==> src/rtl/shared_mem_arbiter_pkg.sv <==
// -----------------------------------------------------------------------------
// shared_mem_arbiter_pkg
// Shared definitions for the shared-memory arbiter and the core datapath:
//   - arb_state_t        : arbiter FSM state encoding
//   - DEFAULT_ADDR_WIDTH : default data-memory address width
//   - DEFAULT_DATA_WIDTH : default data-memory word width
// -----------------------------------------------------------------------------
package shared_mem_arbiter_pkg;

  localparam int unsigned DEFAULT_ADDR_WIDTH = 12;
  localparam int unsigned DEFAULT_DATA_WIDTH = 12;

  typedef enum logic [1:0] {
    IDLE   = 2'd0,
    ACCESS = 2'd1,
    WAIT   = 2'd2,
    DONE   = 2'd3
  } arb_state_t;

endpackage

==> src/rtl/rr_picker.sv <==
// -----------------------------------------------------------------------------
// rr_picker
// Combinational round-robin selector. Scans the request vector upward from
// the priority pointer, wrapping modulo `cores`, and reports the first hit.
// Ports:
//   i_req    : per-core request vector
//   i_ptr    : index with highest priority this round
//   o_onehot : one-hot winner (all zero when nothing requests)
//   o_idx    : winner index (0 when nothing requests)
//   o_any    : at least one request is present
// -----------------------------------------------------------------------------
module rr_picker #(
  parameter int unsigned cores = 4,
  localparam int unsigned PW   = $clog2(cores)
) (
  input  logic [cores-1:0] i_req,
  input  logic [PW-1:0]    i_ptr,
  output logic [cores-1:0] o_onehot,
  output logic [PW-1:0]    o_idx,
  output logic             o_any
);

  int unsigned w_pos;
  logic        w_found;

  assign o_any = |i_req;

  always_comb begin
    o_onehot = '0;
    o_idx    = '0;
    w_found  = 1'b0;
    w_pos    = 0;
    for (int unsigned k = 0; k < cores; k++) begin
      // ptr < cores, so a single conditional subtract implements the wrap
      w_pos = 32'(i_ptr) + k;
      if (w_pos >= cores) begin
        w_pos = w_pos - cores;
      end
      if (!w_found && i_req[PW'(w_pos)]) begin
        w_found                = 1'b1;
        o_idx                  = PW'(w_pos);
        o_onehot[PW'(w_pos)]   = 1'b1;
      end
    end
  end

endmodule

==> src/rtl/shared_mem_arbiter.sv <==
// -----------------------------------------------------------------------------
// shared_mem_arbiter
// Round-robin arbiter sharing one single-port data memory among `cores`
// cores. One transaction at a time: grant, one strobe cycle, fixed memory
// latency wait, then a one-cycle done pulse with read data broadcast.
// Ports:
//   clk, rst           : clock, synchronous active-low reset
//   req, wrReq         : per-core request level and direction (1 = write)
//   addrIn, dataIn     : packed per-core address / write data
//   grant, done        : one-hot owner / one-cycle completion pulse
//   dataOut            : read data, valid while done is high
//   busy               : arbiter not idle
//   memAddr/memDataOut : memory address / write data
//   memRdEn/memWrEn    : memory strobes (mutually exclusive)
//   memDataIn          : memory read data
// -----------------------------------------------------------------------------
module shared_mem_arbiter
  import shared_mem_arbiter_pkg::*;
#(
  parameter int unsigned cores      = 4,
  parameter int unsigned addrWidth  = DEFAULT_ADDR_WIDTH,
  parameter int unsigned dataWidth  = DEFAULT_DATA_WIDTH,
  parameter int unsigned memLatency = 2
) (
  input  logic                       clk,
  input  logic                       rst,
  input  logic [cores-1:0]           req,
  input  logic [cores-1:0]           wrReq,
  input  logic [cores*addrWidth-1:0] addrIn,
  input  logic [cores*dataWidth-1:0] dataIn,
  output logic [cores-1:0]           grant,
  output logic [cores-1:0]           done,
  output logic [dataWidth-1:0]       dataOut,
  output logic                       busy,
  output logic [addrWidth-1:0]       memAddr,
  output logic [dataWidth-1:0]       memDataOut,
  output logic                       memRdEn,
  output logic                       memWrEn,
  input  logic [dataWidth-1:0]       memDataIn
);

  localparam int unsigned PW = $clog2(cores);
  localparam int unsigned CW = $clog2(memLatency + 1);

  arb_state_t           r_state;
  arb_state_t           w_next_state;
  logic [PW-1:0]        r_ptr;
  logic [PW-1:0]        r_idx;
  logic                 r_isWrite;
  logic [CW-1:0]        r_cnt;
  logic [cores-1:0]     r_grant;
  logic [cores-1:0]     r_done;
  logic [dataWidth-1:0] r_dataOut;
  logic [addrWidth-1:0] r_memAddr;
  logic [dataWidth-1:0] r_memDataOut;
  logic                 r_memRdEn;
  logic                 r_memWrEn;

  logic [cores-1:0]     w_onehot;
  logic [PW-1:0]        w_idx;
  logic                 w_any;
  logic [addrWidth-1:0] w_addr [cores];
  logic [dataWidth-1:0] w_data [cores];

  for (genvar g = 0; g < cores; g++) begin : g_unpack
    assign w_addr[g] = addrIn[g*addrWidth +: addrWidth];
    assign w_data[g] = dataIn[g*dataWidth +: dataWidth];
  end

  rr_picker #(
    .cores (cores)
  ) u_picker (
    .i_req    (req),
    .i_ptr    (r_ptr),
    .o_onehot (w_onehot),
    .o_idx    (w_idx),
    .o_any    (w_any)
  );

  always_ff @(posedge clk) begin
    if (!rst) begin
      r_state <= IDLE;
    end else begin
      r_state <= w_next_state;
    end
  end

  always_comb begin
    w_next_state = r_state;
    case (r_state)
      IDLE:    if (w_any) w_next_state = ACCESS;
      ACCESS:  w_next_state = WAIT;
      WAIT:    if (r_cnt == CW'(1)) w_next_state = DONE;
      DONE:    w_next_state = IDLE;
      default: w_next_state = IDLE;
    endcase
  end

  always_ff @(posedge clk) begin
    if (!rst) begin
      r_ptr        <= '0;
      r_idx        <= '0;
      r_isWrite    <= 1'b0;
      r_cnt        <= '0;
      r_grant      <= '0;
      r_done       <= '0;
      r_dataOut    <= '0;
      r_memAddr    <= '0;
      r_memDataOut <= '0;
      r_memRdEn    <= 1'b0;
      r_memWrEn    <= 1'b0;
    end else begin
      case (r_state)
        IDLE: begin
          if (w_any) begin
            r_grant      <= w_onehot;
            r_idx        <= w_idx;
            r_isWrite    <= wrReq[w_idx];
            r_memAddr    <= w_addr[w_idx];
            r_memDataOut <= w_data[w_idx];
            r_memRdEn    <= ~wrReq[w_idx];
            r_memWrEn    <= wrReq[w_idx];
            r_cnt        <= CW'(memLatency);
          end
        end
        ACCESS: begin
          r_memRdEn <= 1'b0;
          r_memWrEn <= 1'b0;
        end
        WAIT: begin
          r_cnt <= r_cnt - 1'b1;
          // count of 1 marks the cycle the memory presents read data
          if (r_cnt == CW'(1)) begin
            r_done <= r_grant;
            if (!r_isWrite) begin
              r_dataOut <= memDataIn;
            end
          end
        end
        DONE: begin
          r_done  <= '0;
          r_grant <= '0;
          r_ptr   <= (r_idx == PW'(cores - 1)) ? '0 : r_idx + 1'b1;
        end
        default: ;
      endcase
    end
  end

  assign grant      = r_grant;
  assign done       = r_done;
  assign dataOut    = r_dataOut;
  assign busy       = (r_state != IDLE);
  assign memAddr    = r_memAddr;
  assign memDataOut = r_memDataOut;
  assign memRdEn    = r_memRdEn;
  assign memWrEn    = r_memWrEn;

endmodule

==> config.mk <==
export PLATFORM = ihp-sg13g2
export DESIGN_NAME = shared_mem_arbiter
export DESIGN_NICKNAME = d
export VERILOG_FILES = /design/src/rtl/shared_mem_arbiter_pkg.sv /design/src/rtl/rr_picker.sv /design/src/rtl/shared_mem_arbiter.sv
export SDC_FILE = /design/constraint.sdc
export NUM_CORES = 1
export LEC_CHECK = 0
export ABC_CLOCK_PERIOD_IN_PS = 1900
export BUFFER_PORTS_ARGS = -buffer_cell sg13g2_buf_2
export CAP_MARGIN = 30
export CELL_PAD_IN_SITES_DETAIL_PLACEMENT = 1
export CELL_PAD_IN_SITES_GLOBAL_PLACEMENT = 1
export CORE_MARGIN = 24
export CORE_UTILIZATION = 38
export DETAILED_ROUTE_END_ITERATION = 10
export PLACE_DENSITY_LB_ADDON = 0.1
export SYNTH_ARGS = -nofsm -noshare
export SYNTH_HDL_FRONTEND = slang
export SYNTH_HIERARCHICAL = 1
export SYNTH_SLANG_ARGS = --single-unit
==> constraint.sdc <==
create_clock -name clk -period 1.9 [get_ports clk]
set_input_delay 0.38 -clock clk [delete_from_list [all_inputs] [get_ports clk]]
set_output_delay 0.38 -clock clk [all_outputs]
set_load 0.02 [all_outputs]
======== Yosys cells after proc, flatten, opt, wreduce, memory -nomap -nowiden ========
Cells that the tools add are included.
storage, ports and cells
  register bits ........................... 55
  bits of input ports ..................... 118
  output and inout port bits .............. 47
  logic and storage cells ................. 125
cells by class
  $add $sub $neg .......................... 9
  order comparisons ....................... 14
  equal/unequal tests ..................... 7
  mux-type cells .......................... 53
  bitwise logic cells ..................... 6
  reduce and logical (&&, ||, !) cells .... 24
operators by type and width
  kind                                                         count
  binary-select mux 12 bit (select 2 bit)                      2
  two-way mux 12 bit                                           4
  two-way mux 2 bit                                            12
  two-way mux 4 bit                                            6
  one-hot mux 4 bit (2 select lines)                           2
  less-than comparator 2 x 3 -> 1 bit (second input constant)  5
  two-way mux 1 bit                                            14
  >= comparator 3 bit (second input constant)                  4
  OR 4 bit                                                     3
  AND reduction 2 bit                                          6
  binary-select mux 1 bit (select 2 bit)                       5
  nonzero test 2 bit                                           5
  subtractor 2 x 1 -> 2 bit (second input constant)            5
  demux 1 bit (select 2 bit)                                   4
  >= comparator 2 x 1 -> 1 bit (second input constant)         4
  one-hot mux 2 bit (4 select lines)                           1
  logical AND 1 bit                                            7
  adder 2 x 2 -> 3 bit (second input constant)                 2
  == test 2 bit (second input constant)                        3
  == test 2 x 1 -> 1 bit (second input constant)               2
  one-hot mux 1 bit (2 select lines)                           2
  one-hot mux 2 bit (2 select lines)                           1
  OR reduction 4 bit                                           1
  adder 2 x 1 -> 3 bit (second input constant)                 1
  other kinds (9)                                              12

======== Longest topological paths before layout ========
Gate-level depths: netlist of the first run.
  depth after elaboration ................. 19
  gate-level depth with buffers ........... 9
  mapped depth without buffers ............ 7

======== Modules after synthesis ========
Netlist of the first run, hierarchy kept.
modules (own cells, without submodules)
  module              times used  cells an instance  area an instance (um2)  sequential area each (um2)
  shared_mem_arbiter  1           270                5445.7                  2694.4
  rr_picker           1           33                 335.7                   0.0

======== Worst setup path after synthesis of the first run ========
No wires, ideal clock.
  kind .................................... input to register
  start point ............................. input req[3]
  end point ............................... register r_memAddr[0] (netlist: memAddr[0])
  library setup time ...................... 118 ps
  arrival ................................. 1418 ps
  data required time ...................... 1782 ps
  slack ................................... 364 ps
  cell stages on the path ................. 8
  path buffers ............................ 2
  path through ............................ nand2b_1 -> nand2b_1 -> a221oi_1 -> buf_8 -> buf_2 -> mux4_1 -> a22oi_1 -> inv_1
between the ends
  cells in the longest elaborated chain, start to end .. 16
  elaborated cells between the ends (all ways) .. 27
  those cells by class .................... mux: 18; bitwise: 1; reduce/logical: 8
RTL lines
  item                                                      line                       RTL
  start: declaration                                        shared_mem_arbiter.sv:27   input logic [cores-1:0] req,
  binary-select mux 1 bit (select 2 bit)                    rr_picker.sv:39            if (!w_found && i_req[PW'(w_pos)]) begin
  two-way mux 1 bit (not written as such)                   rr_picker.sv:39
  two-way mux 1 bit                                         rr_picker.sv:39
  logical NOT 1 bit                                         rr_picker.sv:39
  logical AND 1 bit                                         rr_picker.sv:39
  two-way mux 1 bit                                         rr_picker.sv:39
  logical NOT 1 bit                                         rr_picker.sv:39
  logical AND 1 bit                                         rr_picker.sv:39
  two-way mux 1 bit                                         rr_picker.sv:39
  logical NOT 1 bit                                         rr_picker.sv:39
  logical AND 1 bit                                         rr_picker.sv:39
  two-way mux 2 bit *                                       rr_picker.sv:39
  net w_idx[0]                                              shared_mem_arbiter.sv:60   logic [PW-1:0] w_idx;
  NOT 2 -> 3 bit (not written as such) *                    shared_mem_arbiter.sv:119  r_memAddr <= w_addr[w_idx];
  binary-select mux 12 bit (select 2 bit) *                 shared_mem_arbiter.sv:119
  two-way mux 12 bit (not written as such) * (2 in series)  shared_mem_arbiter.sv:119
  end signal: assignment                                    shared_mem_arbiter.sv:119
  end: declaration                                          shared_mem_arbiter.sv:54   logic [addrWidth-1:0] r_memAddr;
Mark *: on every way through the listed nets, which the timed path passes. The rest lies on a longest branch. The select of a mux whose other input is x is not followed.
A chain may end at the register's enable or synchronous reset.

======== Worst setup path after layout of the first run ========
  start point ............................. register r_ptr[1]
  end point ............................... register r_memAddr[5] (netlist: memAddr[5])
between the ends
  cells in the longest elaborated chain, start to end .. 18
  elaborated cells between the ends (all ways) .. 40
  those cells by class .................... add/sub: 7; order compare: 4; mux: 22; bitwise: 1; reduce/logical: 6
RTL lines
  item                                                                           line                       RTL
  start: declaration                                                             shared_mem_arbiter.sv:47   logic [PW-1:0] r_ptr;
  start signal: assignment                                                       shared_mem_arbiter.sv:143  r_ptr <= (r_idx == PW'(cores - 1)) ? '0 : r_idx + 1'b1;
  parallel branches: the longest is 13 deep, another holds adder 2 x 1 -> 3 bit  --
  two-way mux 2 bit *                                                            rr_picker.sv:39
  net w_idx[0]                                                                   shared_mem_arbiter.sv:60
  NOT 2 -> 3 bit (not written as such) *                                         shared_mem_arbiter.sv:119
  binary-select mux 12 bit (select 2 bit) *                                      shared_mem_arbiter.sv:119
  two-way mux 12 bit (not written as such) * (2 in series)                       shared_mem_arbiter.sv:119
Mark *: on every way through the listed nets, which the timed path passes. The select of a mux whose other input is x is not followed.

==> impl_results.md, run 1 <==
* Synth Instances at 303
* Diode count at 0
* Inserted Clock Buffers at 9
* Vias at 2878
* Core area at 14400 µm²
* Metal3 WL at 7510 µm
* Largest net degree at the start of global routing at 9
* Clk_skew at 0.00819 ns
* WL Metal4 at 81 µm
* Port-buffer cells at 164
* MaxCap Viol Count at 0
* Comb pwr share at 0.201
* Netlist Area Pre-Place at 5780 µm²
* First-pass GRT wire length at 22900 µm
* Req. time, crit path at 2.02 ns
* Post-CTS sizing at 0
* Die Y at 171 µm
* Worst Hold Class: primary input to register
* Mean routed wirelength per cell at 29.0 µm
* Worst hold path depth at 3
* Setup bufs post-CTS at 0
* Max-fanout violation count at 0
* DIE AREA at 29400 µm²
* Worst r2r src: r_ptr[1]
* Slew HR at 0.839
* Grt total ovfl at 0
* Switch share at 0.206
* Initial Utilization at 0.402
* CTS H-tree lvls at 3
* Status: completed
* Crit Path Max Fanout at 8
* Yosys top cell area share at 0.466
* Clk root buf: buf_4
* Fmax at 612 MHz
* DRT antenna net count at 0
* Vias per Instance at 5.26
* GRT Util Overall at 0.0716
* Gp weighted congestion at 0.594
* Final core utilization at 0.541
* Startpoint Class: register
* Worst-Margin Slew at 0.404 ns
* Largest cells by area after synthesis: dfrbpq_1 47%, mux4_1 16%, a21oi_1 5.8%
* Net Switching at 0.552 mW
* Max-slew violation count at 0
* IO Count at 165
* Worst path arrival time at 1.75 ns
* CTS tree: done
* Share of cells above drive strength 1 at 0.346
* DP Wirelength at 13600 µm
* PD cells at 345 nW/µm²
* Hold buffer count at cts at 0
* Metal2 wire length at 8290 µm
* Final routed DRC violation total at 0
* Most frequent cells in the layout: 168 x buf_2, 55 x dfrbpq_1, 55 x tiehi
* Mean post-synth cell area at 19.1 µm²
* Initial drt markers at 144
* Die extent in x at 171 µm
* Commonest non-fill, non-tap cell in the layout: buf_2
* Minimum clock period at 1.63 ns
* Setup tns final at 0 ns
* Period utilisation layout at 0.860
* Clock sinks at 55
* Worst hold slack at 0.310 ns
* Leakage at 402 nW
* RSZ-0062 raised after global routing: false
* Synth Register Bits at 55
* Synth cell types at 30
* Initial antenna violation count at 0
* Clock power share at 0.156
* Synth Flop Type: dfrbpq_1
* Clock latency on the worst-skew pair at 0.23 ns
* FP Rows at 31
* R2R depth at 9
* Clock Pin Slew Worst Setup and Hold Paths at 0.05 ns
* Setup Crit Path Kind: register to register
* Reg power frac at 0.643
* Fin. Hold Viols at 0
* CP Capture Type: register
* Post-synthesis sequential area ratio at 0.466
* Hold path endpoint: r_cnt[1]
* Final setup fails at 0
* Drt total wl at 15900 µm
* Total Nets Final at 666
* Reg2reg setup slack at 0.27 ns
* Vias in the first global route at 3165
* Hold_sp: rst
* Dominant cell type by area after synthesis: dfrbpq_1
* Syn. warnings at 4
* Int Pwr at 2.13 mW
* Pre-Repair DR Iteration Count at 4
* Maximum VDD drop at 10.7 mV
* Worst reg2reg path endpoint: memAddr[5]
* Area grow syn2layout at 34.8%
* Clock Tree Buf Depth at 2
* Tap Cells at 0
power by group through the flow:
| stage | logic, mW | clock network [mW] | registers (mW) |
|---|---|---|---|
| 6_report | 0.540 | 0.420 | 1.73 |
| 5_1_grt | 0.589 | 0.483 | 1.74 |
| 4_1_cts | 0.545 | 0.443 | 1.73 |
| 3_5_place_dp | 0.544 | 0 | 1.75 |
| 3_3_place_gp | 0.531 | 0 | 1.75 |
| 2_1_floorplan | 0.288 | 0 | 1.78 |
cell usage after synthesis (4+ instances only):
master / instances
buf_1: 8
buf_2: 5
inv_1: 33
nor2b_1: 8
nand4_1: 4
o21ai_1: 10
a21oi_1: 37
dfrbpq_1: 55
buf_8: 6
nand2b_1: 20
nand2_1: 25
nand3b_1: 4
a22oi_1: 30
mux4_1: 25
nor2_1: 11
worst max-delay path by stage:
| stage | from | endpoint | slack (ns) | depth (start not counted) |
|---|---|---|---|---|
| after floorplan | req[3] | memAddr[0] | 0.36 | 8 |
| after global placement | req[3] | memAddr[9] | 0.20 | 9 |
| after detailed placement | req[3] | memAddr[7] | 0.15 | 7 |
| after CTS | r_ptr[1] | memAddr[5] | 0.26 | 9 |
| after global routing | r_ptr[1] | memAddr[4] | 0.11 | 9 |
| final | r_ptr[1] | memAddr[5] | 0.27 | 9 |
cells by family after synthesis:
family | after synthesis | synth area share
other cells | 1 | 0.00126
flops | 55 | 0.466
compound gates | 82 | 0.142
buf+inv | 55 | 0.0923
xor+xnor | 1 | 0.00251
simple gates | 83 | 0.128
mux | 26 | 0.168
state kept, by name (all words and copies together), names as in the netlist:
name        cells
memWrEn         1
r_isWrite       1
memRdEn         1
done            4
memAddr        12
memDataOut     12
r_cnt           2
r_state         2
r_ptr           2
r_idx           2
grant           4
dataOut        12
routing by layer:
layer / part of all wire / global-route usage
Metal2: 0.52 / 0.168
Metal5: 0.00044 / 0
Metal3: 0.47 / 0.123
Metal4: 0.0051 / 0
final cells by class:
class | instances | area, µm²
Multi-Input combinational cell | 192 | 2550
Sequential cell | 55 | 2690
Tie cell | 55 | 399
Clock inverter | 1 | 5.44
Inverter | 34 | 198
Fill cell | 1003 | 6610
Timing Repair Buffer | 201 | 1820
Clock buffer | 9 | 131
worst max-delay path: stages (launching register included):
cell and delay [ns]:
dfrbpq_1 0.23, buf_1 0.15, nand2b_1 0.07, nand2b_1 0.06, a221oi_1 0.22, buf_4 0.21, buf_4 0.19, mux4_1 0.26
a22oi_1 0.09, inv_1 0.04
through the flow:
step | instance area [µm²] | std cells | power [mW] | setup slack [ns]
3_5_place_dp | 7660 | 537 | 2.30 | 0.151
6_report | 7790 | 547 | 2.69 | 0.267
2_1_floorplan | 6170 | 357 | 2.07 | 0.364
4_1_cts | 7790 | 547 | 2.72 | 0.262
3_3_place_gp | 7660 | 537 | 2.28 | 0.202
5_1_grt | 7790 | 547 | 2.81 | 0.109
Power figures use the tool's default switching activity.
==> run 2: changes to the inputs <==
--- a/config.mk
+++ b/config.mk
@@ -6,13 +6,13 @@
 export NUM_CORES = 1
 export LEC_CHECK = 0
 export ABC_CLOCK_PERIOD_IN_PS = 1900
-export BUFFER_PORTS_ARGS = -buffer_cell sg13g2_buf_2
 export CAP_MARGIN = 30
 export CELL_PAD_IN_SITES_DETAIL_PLACEMENT = 1
 export CELL_PAD_IN_SITES_GLOBAL_PLACEMENT = 1
 export CORE_MARGIN = 24
-export CORE_UTILIZATION = 38
+export CORE_UTILIZATION = 40
 export DETAILED_ROUTE_END_ITERATION = 10
+export DONT_BUFFER_PORTS = 1
 export PLACE_DENSITY_LB_ADDON = 0.1
 export SYNTH_ARGS = -nofsm -noshare
 export SYNTH_HDL_FRONTEND = slang
==> run 2 against run 1 <==
Against the previous run:
- register-to-register slack worse by 0.05 ns
- design area down 20%
- first-iteration DRC count down 17%
- core utilization down 9.7 points
- die area down 3.6%
==> impl_results.md, run 2 (synthesized netlist as in run 1, its figures left out) <==
* Status: completed
* Pre-Repair DR Iteration Count at 4
* Startpoint Class: register
* Clock Tree Buf Depth at 2
* Tap Cells at 0
* Diode count at 0
* Die Y at 168 µm
* Clock sinks at 55
* Hold buffer count at cts at 0
* R2R depth at 8
* CTS H-tree lvls at 3
* Drt total wl at 13300 µm
* Grt total ovfl at 0
* RSZ-0062 raised after global routing: false
* Final setup fails at 0
* Req. time, crit path at 2.02 ns
* Fmax at 595 MHz
* Mean routed wirelength per cell at 35.4 µm
* Period utilisation layout at 0.884
* Setup tns final at 0 ns
* Gp weighted congestion at 0.609
* Die extent in x at 168 µm
* Slew HR at 0.854
* Pre-CTS setup slack at 0.201 ns
* DP Wirelength at 11500 µm
* Port-buffer cells at 0
* Inserted Clock Buffers at 9
* First-pass GRT wire length at 19400 µm
* Multi-input logic area at 2550 µm²
* CTS tree: done
* Minimum clock period at 1.68 ns
* Worst path arrival time at 1.80 ns
* Worst-Margin Slew at 0.367 ns
* Slowest CP cell: dfrbpq_1
* Final Instance Area at 6240 µm²
* Setup bufs post-CTS at 0
* WL Metal4 at 81 µm
* Max Used Layer: Metal4
* Core area at 14100 µm²
* Largest net degree at the start of global routing at 10
* Maximum VDD drop at 6.07 mV
* Vias in the first global route at 2548
* FP Rows at 31
* CP Capture Type: register
* PD cells at 406 nW/µm²
* Max incr delay on CP at 0.27 ns
* Initial Utilization at 0.411
* Final worst setup slack at 0.220 ns
* Seq. cell area at 2690 µm²
* Placed cell areas at 6110 µm²
* Fillcell total at 939
* Clock Pin Slew Worst Setup and Hold Paths at 0.05 ns
* Clock latency on the worst-skew pair at 0.24 ns
* Most frequent cells in the layout: 55 x dfrbpq_1, 55 x tiehi, 37 x a21oi_1
* Initial drt markers at 120
* Initial antenna violation count at 0
* Area grow syn2layout at 7.94%
* Pwr Total at 2.53 mW
* CP cell instances: buf_1 > o21ai_1 > a221oi_1 > buf_8 > buf_2 > mux4_1 > a22oi_1 > inv_1
* Share of cells above drive strength 1 at 0.0610
* Vias per Instance at 6.07
* Metal3 WL at 6380 µm
* Worst hold path depth at 2
* Max-slew violation count at 0
* Crit Path Max Fanout at 8
* IO Count at 165
* MaxCap Viol Count at 0
* Clk root buf: buf_4
* Leakage at 483 nW
* GRT Util Overall at 0.0634
* Total Nets Final at 496
* DRT antenna net count at 0
* Vias at 2290
* Final core utilization at 0.444
* Clk_skew at 0.00531 ns
* Placed insts at 367
* Metal2 wire length at 6870 µm
* Worst Hold Class: primary input to register
* Setup Crit Path Kind: register to register
* DIE AREA at 28300 µm²
* Finished Layout Cells at 377
* Max-fanout violation count at 0
* Worst hold slack at 0.236 ns
* Final routed DRC violation total at 0
* Fin. Hold Viols at 0
* Post-CTS sizing at 0
==> run 2: cell types whose count changed in the layout (fill, tap and decap cells not counted) <==
cell   change
buf_4      -3
buf_2    -163
buf_1      -4
==> run 2: final timing paths <==
check	slack, ns	from	endpoint
worst max-delay path	0.22	r_ptr[1]	memAddr[10]
worst min-delay path	0.24	rst	r_cnt[1]
worst max register to register	0.22	r_ptr[1]	memAddr[10]
worst min register to register	0.32	r_isWrite	r_isWrite
==> run 2: worst max-delay path: cells and delay by family (launching register included) <==
| kind | cells | cell delay (ns) |
|---|---|---|
| AOI/OAI and AO/OA | 3 | 0.44 |
| buffers and inverters | 4 | 0.59 |
| DFF | 1 | 0.27 |
| muxes | 1 | 0.27 |
==> run 2: metal layers <==
layer,global-route usage,vias to the layer above
Metal5,0,-
Metal4,0,0
Metal3,0.109,23
Metal2,0.148,1021
Metal1,-,1246
==> run 2: layout make-up <==
cell class	count	share of cell area
Tie cell	55	0.0640
Multi-Input combinational cell	192	0.408
Inverter	34	0.0317
Sequential cell	55	0.432
Timing Repair Buffer	31	0.0427
Clock inverter	1	0.000872
Clock buffer	9	0.0209
==> run 2: power breakdown <==
group	total, mW	switching (mW)	internal, mW
logic	0.327	0.162	0.165
registers	1.79	0.101	1.68
clock network	0.420	0.243	0.177
total	2.53	0.506	2.03
